--- config.mk ---
export PLATFORM = asap7
export DESIGN_NAME = hazard_unit_flat
export DESIGN_NICKNAME = d
export VERILOG_FILES = /design/src/rtl/hazard_unit_if.sv /design/src/rtl/hazard_unit.sv /design/src/flat_wrapper.sv
export SDC_FILE = /design/constraint.sdc
export NUM_CORES = 1
export LEC_CHECK = 0
export BUFFER_PORTS_ARGS = -buffer_cell BUFx2_ASAP7_75t_R
export CAP_MARGIN = 0
export CORE_MARGIN = 1
export CORE_UTILIZATION = 50
export CORNER = BC
export CTS_CLUSTER_DIAMETER = 40
export DETAILED_ROUTE_END_ITERATION = 6
export GPL_ROUTABILITY_DRIVEN = 1
export PLACE_DENSITY = 0.79
export SLEW_MARGIN = 20
export SYNTH_ARGS = -nofsm -noshare
export SYNTH_HDL_FRONTEND = slang
export SYNTH_SLANG_ARGS = --single-unit
--- constraint.sdc ---
# times in ps, capacitances in fF
create_clock -name clk -period 200 [get_ports clk]
set_input_delay 20 -clock clk [delete_from_list [all_inputs] [get_ports clk]]
set_output_delay 20 -clock clk [all_outputs]
set_load 0.5 [all_outputs]
--- src/rtl/hazard_unit_if.sv ---
// Signal bundle between the pipeline datapath and the hazard controller.
// The master side is the datapath; the slave side is hazard_unit.
interface hazard_unit_if #(
    parameter int unsigned CNT_W = 32
);
    logic [4:0]       Rs1_D;
    logic [4:0]       Rs2_D;
    logic [4:0]       Rs1_E;
    logic [4:0]       Rs2_E;
    logic [4:0]       Rd_E;
    logic             RegWrite_E;
    logic             MemRead_E;
    logic             PCSrc_E;
    logic [1:0]       ForwardA_E;
    logic [1:0]       ForwardB_E;
    logic             Stall_F;
    logic             Stall_D;
    logic             Flush_D;
    logic             Flush_E;
    logic [4:0]       Rd_M;
    logic [4:0]       Rd_W;
    logic [CNT_W-1:0] StallCount;
    logic [CNT_W-1:0] FlushCount;

    modport master (
        output Rs1_D, Rs2_D, Rs1_E, Rs2_E, Rd_E, RegWrite_E, MemRead_E, PCSrc_E,
        input  ForwardA_E, ForwardB_E, Stall_F, Stall_D, Flush_D, Flush_E,
        input  Rd_M, Rd_W, StallCount, FlushCount
    );

    modport slave (
        input  Rs1_D, Rs2_D, Rs1_E, Rs2_E, Rd_E, RegWrite_E, MemRead_E, PCSrc_E,
        output ForwardA_E, ForwardB_E, Stall_F, Stall_D, Flush_D, Flush_E,
        output Rd_M, Rd_W, StallCount, FlushCount
    );
endinterface

--- src/rtl/hazard_unit.sv ---
// Forwarding, load-use stall and branch flush control with a private MEM/WB
// destination-tag shadow pipeline and saturating stall/flush event counters.
module hazard_unit #(
    parameter int unsigned CNT_W = 32
) (
    input logic         clk,
    input logic         rst_n,
    hazard_unit_if.slave hz
);
    logic [4:0]       rd_m_q, rd_w_q;
    logic             reg_write_m_q, reg_write_w_q;
    logic [CNT_W-1:0] stall_cnt_q, flush_cnt_q;
    logic             load_use;
    logic             stall;

    // MEM stage wins over WB when both hold the same destination.
    function automatic logic [1:0] fwd_sel(input logic [4:0] rs,
                                           input logic [4:0] rd_m, input logic wr_m,
                                           input logic [4:0] rd_w, input logic wr_w);
        if (wr_m && (rd_m != 5'd0) && (rd_m == rs)) begin
            return 2'b10;
        end else if (wr_w && (rd_w != 5'd0) && (rd_w == rs)) begin
            return 2'b01;
        end
        return 2'b00;
    endfunction

    always_comb begin
        load_use = hz.MemRead_E && (hz.Rd_E != 5'd0) &&
                   ((hz.Rd_E == hz.Rs1_D) || (hz.Rd_E == hz.Rs2_D));
        // A redirect flushes the dependent instruction, so no stall is needed.
        stall    = load_use && !hz.PCSrc_E;
    end

    assign hz.ForwardA_E = fwd_sel(hz.Rs1_E, rd_m_q, reg_write_m_q, rd_w_q, reg_write_w_q);
    assign hz.ForwardB_E = fwd_sel(hz.Rs2_E, rd_m_q, reg_write_m_q, rd_w_q, reg_write_w_q);
    assign hz.Stall_F    = stall;
    assign hz.Stall_D    = stall;
    assign hz.Flush_D    = hz.PCSrc_E;
    assign hz.Flush_E    = load_use || hz.PCSrc_E;
    assign hz.Rd_M       = rd_m_q;
    assign hz.Rd_W       = rd_w_q;
    assign hz.StallCount = stall_cnt_q;
    assign hz.FlushCount = flush_cnt_q;

    // Tags advance every cycle; an E-stage bubble arrives as RegWrite_E = 0.
    always_ff @(posedge clk or negedge rst_n) begin
        if (!rst_n) begin
            rd_m_q        <= 5'd0;
            reg_write_m_q <= 1'b0;
            rd_w_q        <= 5'd0;
            reg_write_w_q <= 1'b0;
        end else begin
            rd_m_q        <= hz.Rd_E;
            reg_write_m_q <= hz.RegWrite_E;
            rd_w_q        <= rd_m_q;
            reg_write_w_q <= reg_write_m_q;
        end
    end

    always_ff @(posedge clk or negedge rst_n) begin
        if (!rst_n) begin
            stall_cnt_q <= '0;
            flush_cnt_q <= '0;
        end else begin
            if (stall && (stall_cnt_q != {CNT_W{1'b1}})) begin
                stall_cnt_q <= stall_cnt_q + CNT_W'(1);
            end
            if (hz.PCSrc_E && (flush_cnt_q != {CNT_W{1'b1}})) begin
                flush_cnt_q <= flush_cnt_q + CNT_W'(1);
            end
        end
    end
endmodule

--- src/flat_wrapper.sv ---
// flat-port wrapper written by rule: the top's interface ports become plain ports
module hazard_unit_flat 
#(
    parameter int unsigned CNT_W = 32
)
  (clk, rst_n, hz_Rs1_D, hz_Rs2_D, hz_Rs1_E, hz_Rs2_E, hz_Rd_E, hz_RegWrite_E, hz_MemRead_E, hz_PCSrc_E, hz_ForwardA_E, hz_ForwardB_E, hz_Stall_F, hz_Stall_D, hz_Flush_D, hz_Flush_E, hz_Rd_M, hz_Rd_W, hz_StallCount, hz_FlushCount);
  hazard_unit_if #(.CNT_W(CNT_W)) hz_i ();
  input logic clk;
  input logic rst_n;
  input wire logic [$bits(hz_i.Rs1_D)-1:0] hz_Rs1_D;
  input wire logic [$bits(hz_i.Rs2_D)-1:0] hz_Rs2_D;
  input wire logic [$bits(hz_i.Rs1_E)-1:0] hz_Rs1_E;
  input wire logic [$bits(hz_i.Rs2_E)-1:0] hz_Rs2_E;
  input wire logic [$bits(hz_i.Rd_E)-1:0] hz_Rd_E;
  input wire logic [$bits(hz_i.RegWrite_E)-1:0] hz_RegWrite_E;
  input wire logic [$bits(hz_i.MemRead_E)-1:0] hz_MemRead_E;
  input wire logic [$bits(hz_i.PCSrc_E)-1:0] hz_PCSrc_E;
  output wire logic [$bits(hz_i.ForwardA_E)-1:0] hz_ForwardA_E;
  output wire logic [$bits(hz_i.ForwardB_E)-1:0] hz_ForwardB_E;
  output wire logic [$bits(hz_i.Stall_F)-1:0] hz_Stall_F;
  output wire logic [$bits(hz_i.Stall_D)-1:0] hz_Stall_D;
  output wire logic [$bits(hz_i.Flush_D)-1:0] hz_Flush_D;
  output wire logic [$bits(hz_i.Flush_E)-1:0] hz_Flush_E;
  output wire logic [$bits(hz_i.Rd_M)-1:0] hz_Rd_M;
  output wire logic [$bits(hz_i.Rd_W)-1:0] hz_Rd_W;
  output wire logic [$bits(hz_i.StallCount)-1:0] hz_StallCount;
  output wire logic [$bits(hz_i.FlushCount)-1:0] hz_FlushCount;
  assign hz_i.Rs1_D = hz_Rs1_D;
  assign hz_i.Rs2_D = hz_Rs2_D;
  assign hz_i.Rs1_E = hz_Rs1_E;
  assign hz_i.Rs2_E = hz_Rs2_E;
  assign hz_i.Rd_E = hz_Rd_E;
  assign hz_i.RegWrite_E = hz_RegWrite_E;
  assign hz_i.MemRead_E = hz_MemRead_E;
  assign hz_i.PCSrc_E = hz_PCSrc_E;
  assign hz_ForwardA_E = hz_i.ForwardA_E;
  assign hz_ForwardB_E = hz_i.ForwardB_E;
  assign hz_Stall_F = hz_i.Stall_F;
  assign hz_Stall_D = hz_i.Stall_D;
  assign hz_Flush_D = hz_i.Flush_D;
  assign hz_Flush_E = hz_i.Flush_E;
  assign hz_Rd_M = hz_i.Rd_M;
  assign hz_Rd_W = hz_i.Rd_W;
  assign hz_StallCount = hz_i.StallCount;
  assign hz_FlushCount = hz_i.FlushCount;
  hazard_unit #(.CNT_W(CNT_W)) u_core (.clk(clk), .rst_n(rst_n), .hz(hz_i));
endmodule
==> impl_metrics.env, run 1 <==
export IMPL_status="finished with violations"
export IMPL_failed_checks="negative setup slack"
export IMPL_firstDrtPassIters=4
export IMPL_setup_ws_ps=-23.33
export IMPL_dieWidth_um=13.41
export IMPL_worst_slew_pin_slew_ps=80.14
export IMPL_synthTopCellsByArea="DFFASRHQNx1 (44%), XNOR2x2 (11%), OR4x1 (6.7%), XOR2x2 (5.9%), INVx1 (5.6%)"
export IMPL_drt_iter0_markers=183
export IMPL_period_share=1.117
export IMPL_hold_viol_final=0
export IMPL_critPathMaxFanout=5
export IMPL_grt_max_degree=27
export IMPL_crit_buf_inv=1
export IMPL_crit_type="register to register"
export IMPL_slowest_delay_ps=45
export IMPL_rsz0062_at_grt="yes"
export IMPL_peakVddDrop_mv=6.162
export IMPL_wire_per_inst_um=1.836
export IMPL_crit_chain="BUFx3 > OR5x1 > OR4x1 > OR3x2 > OR5x1 > XNOR2x1"
export IMPL_hold_slack_ps=3.639
export IMPL_crit_path_start_kind="register"
export IMPL_cts_buffers=9
export IMPL_globalRouteOverflowTotal=0
export IMPL_die_area_um2=179.7
export IMPL_portBuffers=111
export IMPL_multi_input_area_um2=32.08
export IMPL_max_slew_margin=0.7496
export IMPL_core_area_um2=125.5
export IMPL_hold_end="u_core.hz.FlushCount[0]"
export IMPL_num_fill_cells=602
export IMPL_clk_latency_ps=48
export IMPL_rows=41
export IMPL_antenna_cells=0
export IMPL_fp_dieH_um=13.41
export IMPL_rrSetupSlack_ps=-23
export IMPL_regArea_um2=28.81
export IMPL_boundaryPins=112
export IMPL_critPathCaptureType="register"
export IMPL_setup_viol=61
export IMPL_p_int_mw=1.123
export IMPL_post_dp_hpwl_mm=1.151
export IMPL_via_count=5398
export IMPL_synth_cell_types=29
export IMPL_finClkSkew_ps=4.055
export IMPL_pwr_share_comb=0.359
export IMPL_r2r_end="u_core.hz.StallCount[30]"
export IMPL_fmax_ghz=4.478
export IMPL_antenna_left=0
export IMPL_yosysWarnings=1
export IMPL_p_clk_frac=0.267
export IMPL_rr_worst_depth=6
export IMPL_arrival_ps=257
export IMPL_cts_tree="built"
export IMPL_crit_top_cell="OR5x1"
export IMPL_dp_cells=782
export IMPL_final_max_slew_viol_count=0
export IMPL_route_detailed_drc=0
export IMPL_cp_slowest_cell="DFFASRHQNx1"
export IMPL_h_tree_depth=3
export IMPL_yosys_area_top_type="DFFASRHQNx1"
export IMPL_syn_area_um2=65.04
export IMPL_grt_usage=0.1050
export IMPL_ys_flop_type="DFFASRHQNx1"
export IMPL_grt_pass1_vias=5111
export IMPL_p_per_area_nw_per_um2=17320
export IMPL_clock_sinks=76
export IMPL_hold_depth=4
export IMPL_grt_pass1_wl_mm=2.450
export IMPL_syn_inst=434
export IMPL_layout_common_cells="BUFx2 (126), BUFx3 (107), INVx1 (82)"
export IMPL_synth_top_cell_area_share=0.4430
export IMPL_required_ps=234
export IMPL_critical_path_top_delay_family="simple AND/OR/NAND/NOR gates"
export IMPL_syn_avg_cell_area_um2=0.1499
export IMPL_fin_crit_ps=223.3
export IMPL_clock_root_buffer="BUFx4"
export IMPL_p_switching_mw=0.4910
export IMPL_fin_nets=783
export IMPL_async_flop_share=1.000
export IMPL_synth_seq_area_share=0.4430
export IMPL_place_gp_congestion=0.5611
export IMPL_mostFrequentLayoutCell="BUFx2"
export IMPL_fin_util=0.7424
export IMPL_leakage_nw=58.62
export IMPL_cts_clk_slew_worst_paths_ps=18
export IMPL_viasPerCell=6.426
export IMPL_worst_path_stages=6
export IMPL_drt_wl_total_mm=1.542
export IMPL_area_growth_pct=43.29
export IMPL_drive_gt1_frac=0.4828
export IMPL_power_share_switching=0.3042
export IMPL_initial_utilization=0.5181
export IMPL_hold_class="input port to register"
export IMPL_final_cells=840
export IMPL_p_seq_frac=0.374
export IMPL_ys_ff_latch=76
export IMPL_cts_max_path_buffers=2
export IMPL_hp_start="hz_PCSrc_E"
export IMPL_regToRegStartpoint="u_core.hz.StallCount[11]"
export IMPL_drv_cap=0
[worst reg2reg max path, delay by kind of cell, from the launching register on]
family,cells,stage delay [ps]
and+or+nand+nor,4,138
DFF,1,45
buffers and inverters,1,17
xor gates and xnor gates,1,11
[cells in the mapped netlist (7+ instances only)]
master        n
NOR3x1       13
XOR2x2       24
INVx1        84
AND3x1        9
OR5x1        20
OR2x2         8
OR3x1        37
AND4x1        7
BUFx2        12
NAND2x1       7
XNOR2x2      46
NOR2x1        9
OR4x1        43
DFFASRHQNx1  76
[layer usage]
metal / routed length, µm / part of all wire / up-vias / track usage
M1: - / - / 2011 / -
M2: 557 / 0.36 / 2935 / 0.2425
M3: 767 / 0.50 / 395 / 0.2183
M4: 175 / 0.11 / 57 / 0.02764
M5: 42 / 0.027 / 0 / 0.02469
M6: 0 / 0 / 0 / 0
M7: 0 / 0 / - / 0
[power by group through the flow]
stage / registers (mW) / clock network [mW] / logic, mW
6_report: 0.604 / 0.431 / 0.579
5_1_grt: 0.609 / 0.452 / 0.605
4_1_cts: 0.604 / 0.432 / 0.574
3_5_place_dp: 0.617 / 0 / 0.552
3_3_place_gp: 0.615 / 0 / 0.545
2_1_floorplan: 0.632 / 0 / 0.289
[cells by family after synthesis]
group / count (synthesis) / synth area share
and+or+nand+nor: 161 / 0.2542
xor gates and xnor gates: 75 / 0.1861
buffers and inverters: 100 / 0.07622
other: 1 / 0.0006725
AOI/OAI and AO/OA: 21 / 0.03990
DFF: 76 / 0.4430
[metrics by stage]
stage	setup WS [ps]	instance area [µm²]	power [mW]	TNS, ps
after global routing	-26.01	93.20	1.666	-984.9
after CTS	-19.21	92.39	1.611	-562.6
after global placement	-15.09	86.90	1.159	-434.0
final	-23.33	93.20	1.614	-720.9
after floorplan	-22.57	68.98	0.9211	-668.7
after detailed placement	-18.94	86.90	1.169	-612.9
[repair_timing]
| action | in CTS | in global routing |
|---|---|---|
| endpoints found under the hold margin | 32 | 4 |
| gates cloned | 1 | 0 |
| resized for setup | 17 | 4 |
| setup buffers | 20 | 3 |
| hold buffers | 14 | 4 |
| pin swaps | 54 | 23 |
| endpoints found under the setup margin | 64 | 68 |
[worst max path at each step]
stage | endpoint | slack, ps | from
floorplan | u_core.hz.StallCount[12] | -23 | u_core.hz.StallCount[0]
global placement | u_core.hz.FlushCount[26] | -15 | u_core.hz.FlushCount[8]
detailed placement | u_core.hz.FlushCount[26] | -19 | u_core.hz.FlushCount[8]
CTS | u_core.hz.StallCount[30] | -19 | u_core.hz.StallCount[11]
global route | u_core.hz.StallCount[30] | -26 | u_core.hz.StallCount[11]
finish | u_core.hz.StallCount[30] | -23 | u_core.hz.StallCount[11]
[cell type report]
type / instances / share of cell area
clock inverters: 2 / 0.001721
multi-input cells: 258 / 0.3442
flip-flops and latches: 76 / 0.3091
repair buffers: 248 / 0.2245
tie cells: 76 / 0.03567
inverters: 84 / 0.03974
clock buffers: 14 / 0.01940
well taps: 82 / 0.02566
[state kept, by name, indices dropped and copies added, names as in the netlist]
name                  cells
u_core.hz.Rd_M            5
u_core.hz.StallCount     32
u_core.hz.FlushCount     32
u_core.reg_write_m_q      1
u_core.hz.Rd_W            5
u_core.reg_write_w_q      1
(Power assumes the default switching activity.)
==> run 2, diff against run 1 <==
--- a/config.mk
+++ b/config.mk
@@ -13,8 +13,7 @@
 export CTS_CLUSTER_DIAMETER = 40
 export DETAILED_ROUTE_END_ITERATION = 6
 export GPL_ROUTABILITY_DRIVEN = 1
-export PLACE_DENSITY = 0.79
-export SLEW_MARGIN = 20
+export PLACE_DENSITY_LB_ADDON = 0.12
 export SYNTH_ARGS = -nofsm -noshare
 export SYNTH_HDL_FRONTEND = slang
 export SYNTH_SLANG_ARGS = --single-unit
==> run 2 against run 1 <==
The run still ends with negative setup slack unresolved. Sequential cell count is the same. Setup slack gained 4.7 ps. First-iteration DRC count shrank 33%. Fmax grew 2.2%. Sequential power shrank 1%. Sequential share of layout area shrank 0.45 points. Clock skew shrank 1.1 ps. Via count grew 0.93%. Largest cell class unchanged.
==> impl_metrics.env, run 2 (same netlist as run 1, synthesis figures left out) <==
export IMPL_status="finished with violations"
export IMPL_failed_checks="negative setup slack"
export IMPL_peakVddDrop_mv=7.251
export IMPL_grt_max_degree=33
export IMPL_route_detailed_drc=0
export IMPL_fin_nets=795
export IMPL_cts_tree="built"
export IMPL_period_share=1.093
export IMPL_fin_crit_ps=218.6
export IMPL_dieWidth_um=13.41
export IMPL_critPathCaptureType="output pin"
export IMPL_crit_type="register to output pin"
export IMPL_h_tree_depth=3
export IMPL_grt_pass1_vias=5146
export IMPL_setup_ws_ps=-18.62
export IMPL_die_area_um2=179.7
export IMPL_clock_root_buffer="BUFx4"
export IMPL_area_growth_pct=45.39
export IMPL_setup_viol=64
export IMPL_critPathMaxFanout=3
export IMPL_final_cells=852
export IMPL_clk_latency_ps=48
export IMPL_antenna_left=0
export IMPL_post_dp_hpwl_mm=1.133
export IMPL_rr_worst_depth=7
export IMPL_globalRouteOverflowTotal=0
export IMPL_antenna_cells=0
export IMPL_hold_viol_final=0
export IMPL_finClkSkew_ps=2.981
export IMPL_rrSetupSlack_ps=-18
export IMPL_finalPower_mw=1.632
export IMPL_initial_utilization=0.5181
export IMPL_required_ps=180
export IMPL_cp_startpoint="u_core.hz.Rd_M[2]"
export IMPL_drv_cap=0
export IMPL_regToRegStartpoint="u_core.hz.StallCount[25]"
export IMPL_clock_sinks=76
export IMPL_final_max_slew_viol_count=0
export IMPL_mostFrequentLayoutCell="BUFx2"
export IMPL_r2r_end="u_core.hz.StallCount[23]"
export IMPL_rsz0062_at_grt="yes"
export IMPL_cts_max_path_buffers=2
export IMPL_worstSetupEndpoint="hz_ForwardB_E[0]"
export IMPL_portBuffers=111
export IMPL_cts_clk_slew_worst_paths_ps=17
export IMPL_dp_slack_ps=-16.77
export IMPL_arrival_ps=199
export IMPL_dp_cells=786
export IMPL_firstDrtPassIters=4
export IMPL_place_gp_congestion=0.5636
export IMPL_grt_usage=0.1069
export IMPL_drt_iter0_markers=123
export IMPL_hold_slack_ps=1.234
export IMPL_crit_path_start_kind="register"
export IMPL_hold_class="input port to async pin"
export IMPL_core_area_um2=125.5
export IMPL_grt_pass1_wl_mm=2.473
export IMPL_placed_area_um2=87.07
export IMPL_layout_common_cells="BUFx2 (127), BUFx3 (120), INVx1 (84)"
export IMPL_wire_per_inst_um=1.820
export IMPL_rows=41
export IMPL_via_count=5448
export IMPL_fp_dieH_um=13.41
export IMPL_drt_wl_total_mm=1.551
export IMPL_fin_area_um2=94.57
export IMPL_boundaryPins=112
export IMPL_drive_gt1_frac=0.4909
export IMPL_leakage_nw=60.04
export IMPL_fmax_ghz=4.574
export IMPL_cts_buffers=9
export IMPL_max_slew_margin=0.7580
export IMPL_worst_slew_pin_slew_ps=77.45
export IMPL_viasPerCell=6.394
export IMPL_p_per_area_nw_per_um2=17260
==> run 2: cell types whose count changed in the layout (fill, tap and decap cells not counted), sizes merged <==
cell	previous run	this run
BUF	262	273
OR4	43	44
==> run 2: worst max-delay path, cell delays in order (launching register included) <==
cell	delay (ps)
DFFASRHQNx1	52
XOR2x2	29
AND3x1	17
AND4x1	28
NOR3x1	10
BUFx3	14
==> run 2: layout make-up <==
| cell class | count | area (µm²) |
|---|---|---|
| clock buffers | 14 | 1.706 |
| clock inverters | 2 | 0.1750 |
| fillers | 655 | 30.97 |
| inverters | 84 | 3.674 |
| multi-input cells | 259 | 32.54 |
| flip-flops and latches | 76 | 28.81 |
| well taps | 82 | 2.391 |
| tie cells | 76 | 3.324 |
| repair buffers | 259 | 21.94 |
==> run 2: how the worst min path moves through the flow <==
stage / to / cells past startpoint / slack [ps]
after floorplan: u_core.hz.FlushCount[0] / 0 / 3
after global placement: u_core.reg_write_m_q / 1 / 22
after detailed placement: u_core.reg_write_m_q / 1 / 21
after CTS: u_core.hz.Rd_M[4] / 3 / 0.03
after global routing: u_core.hz.StallCount[29] / 3 / 0.5
final: u_core.hz.FlushCount[31] / 3 / 1
==> run 2: metal layers <==
metal,vias up,GRT usage,share of wire,wire (µm)
M1,2035,-,-,-
M2,2948,0.2448,0.37,575
M3,400,0.2166,0.49,763
M4,65,0.03388,0.11,163
M5,0,0.02888,0.032,49
M6,0,0,0,0
M7,-,0,0,0
==> run 2: power by group <==
part           leakage [nW]  total [mW]  internal [mW]  switching [mW]
clock                  1.51       0.417          0.216           0.201
sequential             8.83       0.598          0.548          0.0506
combinational          49.7       0.617          0.372           0.245
==> run 2: timing repair <==
action / CTS / global route
gates cloned: 6 / 0
setup buffers: 20 / 11
pin swaps: 56 / 36
hold endpoints to repair: 29 / 1
hold buffers: 15 / 1
gates resized for setup: 24 / 4
setup endpoints to repair: 65 / 67
==> run 2: stage by stage <==
step / setup TNS [ps] / utilization
final: -622.1 / 0.7533
after detailed placement: -607.1 / 0.6936
after floorplan: -668.7 / -
after global routing: -889.8 / 0.7533
after CTS: -539.5 / 0.7449
after global placement: -465.6 / 0.6936
==> run 3, diff against run 2 <==
--- a/config.mk
+++ b/config.mk
@@ -13,6 +13,7 @@
 export CTS_CLUSTER_DIAMETER = 40
 export DETAILED_ROUTE_END_ITERATION = 6
 export GPL_ROUTABILITY_DRIVEN = 1
+export HOLD_SLACK_MARGIN = 6.0
 export PLACE_DENSITY_LB_ADDON = 0.12
 export SYNTH_ARGS = -nofsm -noshare
 export SYNTH_HDL_FRONTEND = slang
==> run 3 against run 2 <==
First-iteration DRC count is 0.81% higher. Clock-buffer cell count stayed put. The run still ends with negative setup slack unresolved. Critical path depth stayed put.
==> impl_metrics.env, run 3 (same netlist as run 1, synthesis figures left out) <==
export IMPL_status="finished with violations"
export IMPL_failed_checks="negative setup slack"
export IMPL_critPathCaptureType="output pin"
export IMPL_cts_buffers=9
export IMPL_finClkSkew_ps=2.795
export IMPL_grt_use_m4=0.03388
export IMPL_fp_dieH_um=13.41
export IMPL_required_ps=180
export IMPL_core_area_um2=125.5
export IMPL_clock_sinks=76
export IMPL_finalPower_mw=1.636
export IMPL_drv_cap=0
export IMPL_crit_path_start_kind="register"
export IMPL_grt_pass1_wl_mm=2.487
export IMPL_layout_common_cells="BUFx2 (130), BUFx3 (120), INVx1 (84)"
export IMPL_p_int_mw=1.136
export IMPL_arrival_ps=199
export IMPL_hold_class="input port to register"
export IMPL_cts_max_path_buffers=2
export IMPL_setup_viol=62
export IMPL_multi_input_area_um2=32.41
export IMPL_route_detailed_drc=0
export IMPL_fmax_ghz=4.571
export IMPL_grt_pass1_vias=5170
export IMPL_num_fill_cells=657
export IMPL_viasPerCell=6.360
export IMPL_rows=41
export IMPL_crit_type="register to output pin"
export IMPL_clock_root_buffer="BUFx4"
export IMPL_grt_max_degree=33
export IMPL_hold_viol_final=0
export IMPL_pwr_share_comb=0.378
export IMPL_worst_slew_pin_slew_ps=80.03
export IMPL_place_gp_congestion=0.5636
export IMPL_cts_tree="built"
export IMPL_placed_area_um2=87.07
export IMPL_max_slew_margin=0.7499
export IMPL_antenna_left=0
export IMPL_peakVddDrop_mv=7.252
export IMPL_boundaryPins=112
export IMPL_final_max_slew_viol_count=0
export IMPL_h_tree_depth=3
export IMPL_clk_latency_ps=48
export IMPL_setup_ws_ps=-18.77
export IMPL_firstDrtPassIters=4
export IMPL_fin_crit_ps=218.8
export IMPL_rsz0062_at_grt="yes"
export IMPL_area_growth_pct=45.44
export IMPL_fin_nets=798
export IMPL_die_area_um2=179.7
export IMPL_fin_area_um2=94.60
export IMPL_p_switching_mw=0.4993
export IMPL_p_per_area_nw_per_um2=17290
export IMPL_portBuffers=111
export IMPL_final_cells=855
export IMPL_fin_setup_tns_ps=-622.7
export IMPL_dieWidth_um=13.41
export IMPL_leakage_nw=59.86
export IMPL_grtUsagem3=0.2184
export IMPL_cts_clk_slew_worst_paths_ps=18
export IMPL_dp_cells=786
export IMPL_initial_utilization=0.5181
export IMPL_wire_per_inst_um=1.814
export IMPL_hold_slack_ps=11.59
export IMPL_via_count=5438
export IMPL_p_seq_frac=0.366
export IMPL_drive_gt1_frac=0.4903
export IMPL_antenna_cells=0
export IMPL_regArea_um2=28.81
export IMPL_drt_wl_total_mm=1.551
export IMPL_grt_usage=0.1075
export IMPL_period_share=1.094
export IMPL_mostFrequentLayoutCell="BUFx2"
export IMPL_p_clk_frac=0.256
export IMPL_drt_iter0_markers=124
export IMPL_power_share_switching=0.3053
export IMPL_globalRouteOverflowTotal=0
export IMPL_post_dp_hpwl_mm=1.133
export IMPL_critPathMaxFanout=3
export IMPL_busiest_layer="M2"
export IMPL_grtUsagem2=0.2450
## run 3: cell count changes in the layout (fill, tap and decap cells not counted)
cell	previous run	this run
BUFx10	1	0
AO21x2	1	0
BUFx2	127	130
AND3x4	2	1
AO21x1	0	1
BUFx6f	11	12
AND3x1	7	8
## run 3: path summary, 6_finish.rpt
| path | from | end | slack, ps | depth (start not counted) |
|---|---|---|---|---|
| max | u_core.hz.Rd_M[2] | hz_ForwardB_E[0] | -19 | 5 |
| min | hz_Rd_E[1] | u_core.hz.Rd_M[1] | 12 | 4 |
| max reg2reg | u_core.hz.StallCount[6] | u_core.hz.StallCount[29] | -18 | 7 |
| min reg2reg | u_core.reg_write_m_q | u_core.reg_write_w_q | 35 | 1 |
| max in group asynchronous | rst_n | u_core.hz.FlushCount[3] | 155 | 4 |
| min in group asynchronous | rst_n | u_core.hz.FlushCount[31] | 13 | 4 |
## run 3: area by class of cell
type	count	share of cell area
Sequential cell	76	0.3046
Inverter	84	0.03884
Clock buffer	14	0.01803
Tie cell	76	0.03514
Tap cell	82	0.02528
Multi-Input combinational cell	259	0.3426
Timing Repair Buffer	262	0.2337
Clock inverter	2	0.001850
## run 3: metal layers
layer,up-vias,wire [µm]
M1,2041,-
M2,2954,581
M3,377,763
M4,66,155
M5,0,50
M6,0,0
M7,-,0
## run 3: power groups by stage
stage | registers, mW | logic (mW) | clock network, mW
final | 0.598 | 0.619 | 0.419
after floorplan | 0.632 | 0.289 | 0
after detailed placement | 0.615 | 0.560 | 0
after global routing | 0.602 | 0.644 | 0.438
after global placement | 0.612 | 0.556 | 0
after CTS | 0.601 | 0.588 | 0.422
## run 3: per-stage QoR
step,util,setup WS (ps)
after detailed placement,0.6936,-16.77
after CTS,0.7473,-21.11
after global placement,0.6936,-13.90
after floorplan,-,-22.57
final,0.7535,-18.77
after global routing,0.7535,-29.80
## run 3: worst max-delay path: stages, from the launching register on
cell and delay (ps):
DFFASRHQNx1 52, XOR2x2 29, AND3x1 17, AND4x1 28
NOR3x1 10, BUFx3 14
## run 3: timing repair
action	4_1_cts	5_1_grt
gates cloned	6	0
setup buffers	20	11
hold buffers	19	0
setup endpoints to repair	65	65
gates resized for setup	24	1
pin swaps	56	38
endpoints found under the hold margin	30	0
